[config.mk]
export PLATFORM = ihp-sg13g2
export DESIGN_NAME = sdram_burst_reader
export DESIGN_NICKNAME = d
export VERILOG_FILES = /design/src/rtl/sdram_burst_reader.sv
export SDC_FILE = /design/constraint.sdc
export NUM_CORES = 2
export LEC_CHECK = 0
export BUFFER_PORTS_ARGS = -buffer_cell sg13g2_buf_2
export CELL_PAD_IN_SITES_DETAIL_PLACEMENT = 0
export CELL_PAD_IN_SITES_GLOBAL_PLACEMENT = 2
export CORE_MARGIN = 20
export CORE_UTILIZATION = 40
export DETAILED_ROUTE_END_ITERATION = 6
export MAX_ROUTING_LAYER = Metal4
export PLACE_DENSITY = 0.77
export SETUP_SLACK_MARGIN = 0.4
export SLEW_MARGIN = 25
export SYNTH_ARGS = -nofsm -noshare
export SYNTH_HDL_FRONTEND = slang
export SYNTH_SLANG_ARGS = --single-unit
[constraint.sdc]
create_clock -name clk -period 4.1 [get_ports clk]
set_input_delay 0.205 -clock clk [delete_from_list [all_inputs] [get_ports clk]]
set_output_delay 0.205 -clock clk [all_outputs]
set_load 0.01 [all_outputs]
[src/rtl/sdram_burst_reader.sv]
// sdram_burst_reader
//
// Avalon-MM burst read master. It fetches a linear region of SDRAM in bursts
// of up to BURST_LEN words into an internal FIFO. The FIFO contents are
// presented as a valid/ready stream with a registered, first-word
// fall-through head.
//
// Optional feature: define SDRAM_READER_LOOP_EN to restart the same transfer
// automatically after every completion. This gives continuous scan-out, and
// only reset stops it.
//
// Ports
//   clk, reset_n              clock, asynchronous active-low reset
//   start                     one-cycle launch pulse (ignored while busy)
//   base_addr, word_count     byte start address / word total, sampled on start
//   busy, done                transfer in progress / last word left the stream
//   address, burstcount, read Avalon request (held while waitrequest)
//   waitrequest               Avalon stall
//   readdata, readdatavalid   Avalon return data
//   out_data, out_valid       stream output
//   out_ready                 stream backpressure
module sdram_burst_reader #(
  parameter int unsigned WIDTH_ADDR = 32,
  parameter int unsigned WIDTH_DATA = 64,
  parameter int unsigned WIDTH_BE   = 8,
  parameter int unsigned BURST_LEN  = 16,
  parameter int unsigned FIFO_DEPTH = 64
) (
  input  logic                  clk,
  input  logic                  reset_n,
  input  logic                  start,
  input  logic [WIDTH_ADDR-1:0] base_addr,
  input  logic [23:0]           word_count,
  output logic                  busy,
  output logic                  done,
  output logic [WIDTH_ADDR-1:0] address,
  output logic [7:0]            burstcount,
  output logic                  read,
  input  logic                  waitrequest,
  input  logic [WIDTH_DATA-1:0] readdata,
  input  logic                  readdatavalid,
  output logic [WIDTH_DATA-1:0] out_data,
  output logic                  out_valid,
  input  logic                  out_ready
);

  localparam int unsigned PW = $clog2(FIFO_DEPTH);
  localparam int unsigned CW = PW + 1;

  typedef enum logic [1:0] {StIdle, StCheck, StReq, StFinish} state_e;

  state_e                state_q, state_d;
  logic [WIDTH_ADDR-1:0] addr_q, addr_d;
  logic [23:0]           req_left_q, req_left_d;
  logic [23:0]           out_left_q, out_left_d;
  logic [CW-1:0]         outstanding_q, outstanding_d;
  logic [WIDTH_ADDR-1:0] address_q, address_d;
  logic [7:0]            burstcount_q, burstcount_d;
  logic                  read_q, read_d;
  logic                  busy_q, busy_d;
  logic                  done_q, done_d;

`ifdef SDRAM_READER_LOOP_EN
  logic [WIDTH_ADDR-1:0] loop_base_q, loop_base_d;
  logic [23:0]           loop_count_q, loop_count_d;
`endif

  // FIFO storage and a registered head word
  logic [WIDTH_DATA-1:0] mem [FIFO_DEPTH];
  logic [PW-1:0]         wr_ptr_q, wr_ptr_d;
  logic [PW-1:0]         rd_ptr_q, rd_ptr_d;
  logic [CW-1:0]         level_q, level_d;
  logic [WIDTH_DATA-1:0] out_data_q, out_data_d;
  logic                  out_valid_q, out_valid_d;

  logic                  push;
  logic                  pop;
  logic                  accept;
  logic [7:0]            blen;
  logic [CW-1:0]         credit_free;
  logic                  credit_ok;

  // Beats with nothing outstanding are protocol errors (or stale after reset)
  assign push   = readdatavalid && (outstanding_q != '0);
  assign pop    = out_valid_q && out_ready;
  assign accept = (state_q == StReq) && read_q && !waitrequest;

  assign blen = (req_left_q >= 24'(BURST_LEN)) ? 8'(BURST_LEN) : req_left_q[7:0];

  // Words already in the FIFO plus words still in flight must leave room for
  // the whole next burst, so readdatavalid can never overflow the FIFO.
  assign credit_free = CW'(FIFO_DEPTH) - level_q - outstanding_q;
  assign credit_ok   = (32'(credit_free) >= 32'(blen));

  // ---------------------------------------------------------------------------
  // FIFO next state
  // ---------------------------------------------------------------------------
  always_comb begin
    wr_ptr_d    = wr_ptr_q + PW'(push);
    rd_ptr_d    = rd_ptr_q + PW'(pop);
    level_d     = level_q + CW'(push) - CW'(pop);
    out_valid_d = (level_d != '0);
    out_data_d  = out_data_q;
    if (push && ((level_q - CW'(pop)) == '0)) begin
      // Word being written becomes the head: bypass the memory.
      out_data_d = readdata;
    end else if (level_d != '0) begin
      out_data_d = mem[rd_ptr_d];
    end
  end

  always_ff @(posedge clk) begin
    if (push) begin
      mem[wr_ptr_q] <= readdata;
    end
  end

  // ---------------------------------------------------------------------------
  // Outstanding-word tracking
  // ---------------------------------------------------------------------------
  always_comb begin
    outstanding_d = outstanding_q;
    if (push) begin
      outstanding_d = outstanding_d - CW'(1);
    end
    if (accept) begin
      outstanding_d = outstanding_d + CW'(burstcount_q);
    end
  end

  // ---------------------------------------------------------------------------
  // Control FSM: next state and registered outputs
  // ---------------------------------------------------------------------------
  always_comb begin
    state_d      = state_q;
    addr_d       = addr_q;
    req_left_d   = req_left_q;
    out_left_d   = out_left_q - 24'(pop);
    address_d    = address_q;
    burstcount_d = burstcount_q;
    read_d       = read_q;
    busy_d       = busy_q;
    done_d       = 1'b0;
`ifdef SDRAM_READER_LOOP_EN
    loop_base_d  = loop_base_q;
    loop_count_d = loop_count_q;
`endif

    unique case (state_q)
      StIdle: begin
        if (start) begin
          addr_d     = base_addr;
          req_left_d = word_count;
          out_left_d = word_count;
          busy_d     = 1'b1;
          state_d    = (word_count == '0) ? StFinish : StCheck;
`ifdef SDRAM_READER_LOOP_EN
          loop_base_d  = base_addr;
          loop_count_d = word_count;
`endif
        end
      end

      StCheck: begin
        if (credit_ok) begin
          read_d       = 1'b1;
          address_d    = addr_q;
          burstcount_d = blen;
          state_d      = StReq;
        end
      end

      StReq: begin
        if (accept) begin
          read_d     = 1'b0;
          req_left_d = req_left_q - 24'(burstcount_q);
          addr_d     = addr_q + (WIDTH_ADDR'(burstcount_q) * WIDTH_ADDR'(WIDTH_BE));
          state_d    = (req_left_d == '0) ? StFinish : StCheck;
        end
      end

      StFinish: begin
        if (out_left_q == '0) begin
          done_d = 1'b1;
`ifdef SDRAM_READER_LOOP_EN
          addr_d     = loop_base_q;
          req_left_d = loop_count_q;
          out_left_d = loop_count_q;
          state_d    = (loop_count_q == '0) ? StFinish : StCheck;
`else
          busy_d  = 1'b0;
          state_d = StIdle;
`endif
        end
      end

      default: state_d = StIdle;
    endcase
  end

  always_ff @(posedge clk or negedge reset_n) begin
    if (!reset_n) begin
      state_q       <= StIdle;
      addr_q        <= '0;
      req_left_q    <= '0;
      out_left_q    <= '0;
      outstanding_q <= '0;
      address_q     <= '0;
      burstcount_q  <= '0;
      read_q        <= 1'b0;
      busy_q        <= 1'b0;
      done_q        <= 1'b0;
      wr_ptr_q      <= '0;
      rd_ptr_q      <= '0;
      level_q       <= '0;
      out_data_q    <= '0;
      out_valid_q   <= 1'b0;
`ifdef SDRAM_READER_LOOP_EN
      loop_base_q   <= '0;
      loop_count_q  <= '0;
`endif
    end else begin
      state_q       <= state_d;
      addr_q        <= addr_d;
      req_left_q    <= req_left_d;
      out_left_q    <= out_left_d;
      outstanding_q <= outstanding_d;
      address_q     <= address_d;
      burstcount_q  <= burstcount_d;
      read_q        <= read_d;
      busy_q        <= busy_d;
      done_q        <= done_d;
      wr_ptr_q      <= wr_ptr_d;
      rd_ptr_q      <= rd_ptr_d;
      level_q       <= level_d;
      out_data_q    <= out_data_d;
      out_valid_q   <= out_valid_d;
`ifdef SDRAM_READER_LOOP_EN
      loop_base_q   <= loop_base_d;
      loop_count_q  <= loop_count_d;
`endif
    end
  end

  assign busy       = busy_q;
  assign done       = done_q;
  assign address    = address_q;
  assign burstcount = burstcount_q;
  assign read       = read_q;
  assign out_data   = out_data_q;
  assign out_valid  = out_valid_q;

endmodule

==> reports/metrics.cfg <==
[global_routing]
grt_antenna_before_repair=65
grt_pass1_wl_mm=1411
grt_use_total_pct=17.87
grt_max_degree=17
grt_overflow=0
grt_pass1_vias=140300

[sta]
drv_fanout=16
final_max_slew_viol_count=0
period_share_pct=83.02
setup-violations-final=0
skew_ps=107.1
fmax_ghz=0.2938
period_minus_slack_ps=3404
rsz0062_at_grt=false
worst_pin_slew_ps=1654
setup_slack_ps=696.2
finalHoldViolations=0
whs_ps=268.7
relSlewSlack_pct=34.02

[synth]
ys_top_cells_by_area=dfrbpq_1, mux2_1, mux4_1
synth_warnings=1
synth_compound_area_share_pct=3.083
synth.mux.area_fraction_pct=29.06
syn_area_sq_um=373300
post_synth_and_or_nand_nor_area_fraction_pct=5.214
synth-xor-area-share_pct=0.2605
seq_area_frac_synth_pct=56.55
yosys.area.top_type=dfrbpq_1
synth.distinct_cells=41
netlist_instances=14750
yosys_register_bits=4309
syn_area_per_cell_sq_um=25.32
synth_comb_area_leader=multiplexers
synth_top_area_share_pct=56.55
ys_dominant_reg_cell=dfrbpq_1

[placed_design]
post-place-ws_ps=443.6
dp_hpwl_mm=796.2
port_buffers=230
dpl_cell_area_sq_um=403000
numPlacedInstances=19670
gp_congestion=0.6060

[worst_setup_path]
endpoint=out_data[53]
cp_top_family=simple AND/OR/NAND/NOR gates
worstReg2RegStart=out_valid
crit_type=flop to flop
crit_required_ps=4550
r2r-end=out_data[53]
rrSetupSlack_ps=700
slowest_delay_ps=990
crit_path_max_fanout=8
startpoint_type=flop
r2r_cells=10
cp.arrival_ps=3860
worst-path-stages=10
cp-end-kind=flop
crit_start=out_valid
crit_path_frequent_cell=buf_1
worstPathCellList=buf_1, and3_1, xnor2_1, buf_2, nand2_1, buf_8, buf_1, o21ai_1, or4_1, a22oi_1
crit_path_top_delay_cell=nand2_1
path_buf_inv=4

[clock_tree]
cts_tree=built
clk_latency_ps=660
cts_root_buf=buf_16
cts_sinks=4309
h-tree-depth=7
cts-buffers-inserted=736
clk_path_buf_depth=5
clkTransAtPathRegs_ps=20

[die]
die_h_mm=1.006
taps=0
die_w_mm=1.006
dieArea_sq_um=1012000
io_pins=234
rows=254
coreArea_sq_um=927200
initial_core_util_pct=40.26

[finish]
layout_commonest_cell=mux2_1
fin_cells=20760
fin_area_sq_um=442200
syn_to_final_growth_pct=18.45
layout-drive-gt1-share_pct=7.442
layout_common_cells=mux2_1, dfrbpq_1, tiehi
fin_nets=20790

[pwr]
p_leak_nw=33380
vdd_drop_max_v=0.01008
fin_total_pwr_mw=166.0
power.density_nw_per_um2=375.3

[worst_hold_path]
hold_class=primary input to flop

[route]
drtIter0Drc=8395
num_vias=133900
dr.pass1.iters=5
via_per_inst=6.453
avgRoutedWirePerCell_um=50.81
wl_mm=1055
drc=0
ant_nets=0

[run]
drv_cap=0

[outcome]
violations=fanout limit
status=complete, but fails checks

## registers in the layout, summed over array words and instances (netlist names)
name,flops
addr_q,32
address,32
burstcount,5
busy,1
done,1
level_q,7
mem,4096
out_data,64
out_left_q,24
out_valid,1
outstanding_q,7
rd_ptr_q,6
read,1
req_left_q,24
state_q,2
wr_ptr_q,6
## cell type report
class,count,area [sq um]
timing repair buffer,2836,25110
antenna,63,342.9
inverter,144,802.0
multi-input combinational,8541,140500
clock buffer,763,34610
sequential,4309,211100
fill,50230,485100
tie,4099,29750
clock inverter,2,12.70
## worst register-to-register path, stage by stage, from the launching register on
cell and delay (ps):
dfrbpq_1 190, buf_1 170, and3_1 170, xnor2_1 440, buf_2 360, nand2_1 1000, buf_8 330, buf_1 160
o21ai_1 250, or4_1 160, a22oi_1 50
## how the worst min path moves through the flow
stage / from / to / cells after the start
4_1_cts: readdata[52] / mem[49][52] / 3
3_5_place_dp: out_data[49] / out_data[49] / 2
3_3_place_gp: req_left_q[12] / req_left_q[12] / 2
5_1_grt: readdata[12] / mem[62][12] / 3
6_report: readdata[30] / mem[58][30] / 3
2_1_floorplan: req_left_q[12] / req_left_q[12] / 2
## through the flow
step                      TNS, ps  utilization (%)
final                           0            47.69
after global routing            0            47.66
after CTS                       0            47.58
after detailed placement        0            43.47
after global placement     -152.0            43.46
after floorplan                 0                -
## power by group
group	internal, mW	total, mW	switching [mW]
sequential	75.5	80.5	5.02
combinational	23.1	44.4	21.3
clock	27.1	41.0	13.9
## cells by family (layout without fill, tap and decap cells)
group / Yosys count / count (layout)
other cells: 2 / 4162
simple gates: 2210 / 2210
flops: 4309 / 4309
buf+inv: 1894 / 3745
compound gates: 1134 / 1134
mux: 5130 / 5130
xor+xnor: 67 / 67
## layer usage
metal	vias up	global-route usage, %	wire [um]
Metal4	0	0.4238	34860
Metal1	65400	-	-
Metal2	65510	28.71	504200
Metal5	-	-	0
Metal3	3028	23.27	515600
## Yosys cell counts, types with 13 or more instances
cell / instances
and2_1: 51
or2_1: 49
nand2b_1: 147
buf_8: 246
inv_1: 138
nand3b_1: 17
buf_2: 429
nor3_1: 253
or3_1: 19
mux4_1: 772
a22oi_1: 171
mux2_1: 4358
nor2b_1: 38
buf_4: 379
nor4_1: 87
or4_1: 57
xnor2_1: 55
nor4_2: 13
dfrbpq_1: 4309
a21oi_1: 279
o21ai_1: 494
buf_1: 677
a221oi_1: 122
nand3_1: 325
and3_1: 13
and4_1: 21
nand2_1: 653
buf_16: 19
a21o_1: 65
nand4_1: 104
nor2_1: 339
## timing repair
| action | in CTS | in global routing |
|---|---|---|
| gates resized for setup | 1 | 6 |
| setup endpoints to repair | 1 | 120 |
| setup buffers | 0 | 4 |
| hold buffers | 214 | 37 |
| endpoints found under the hold margin | 1869 | 217 |
| pin swaps | 0 | 1 |
(Power assumes the default switching activity.)
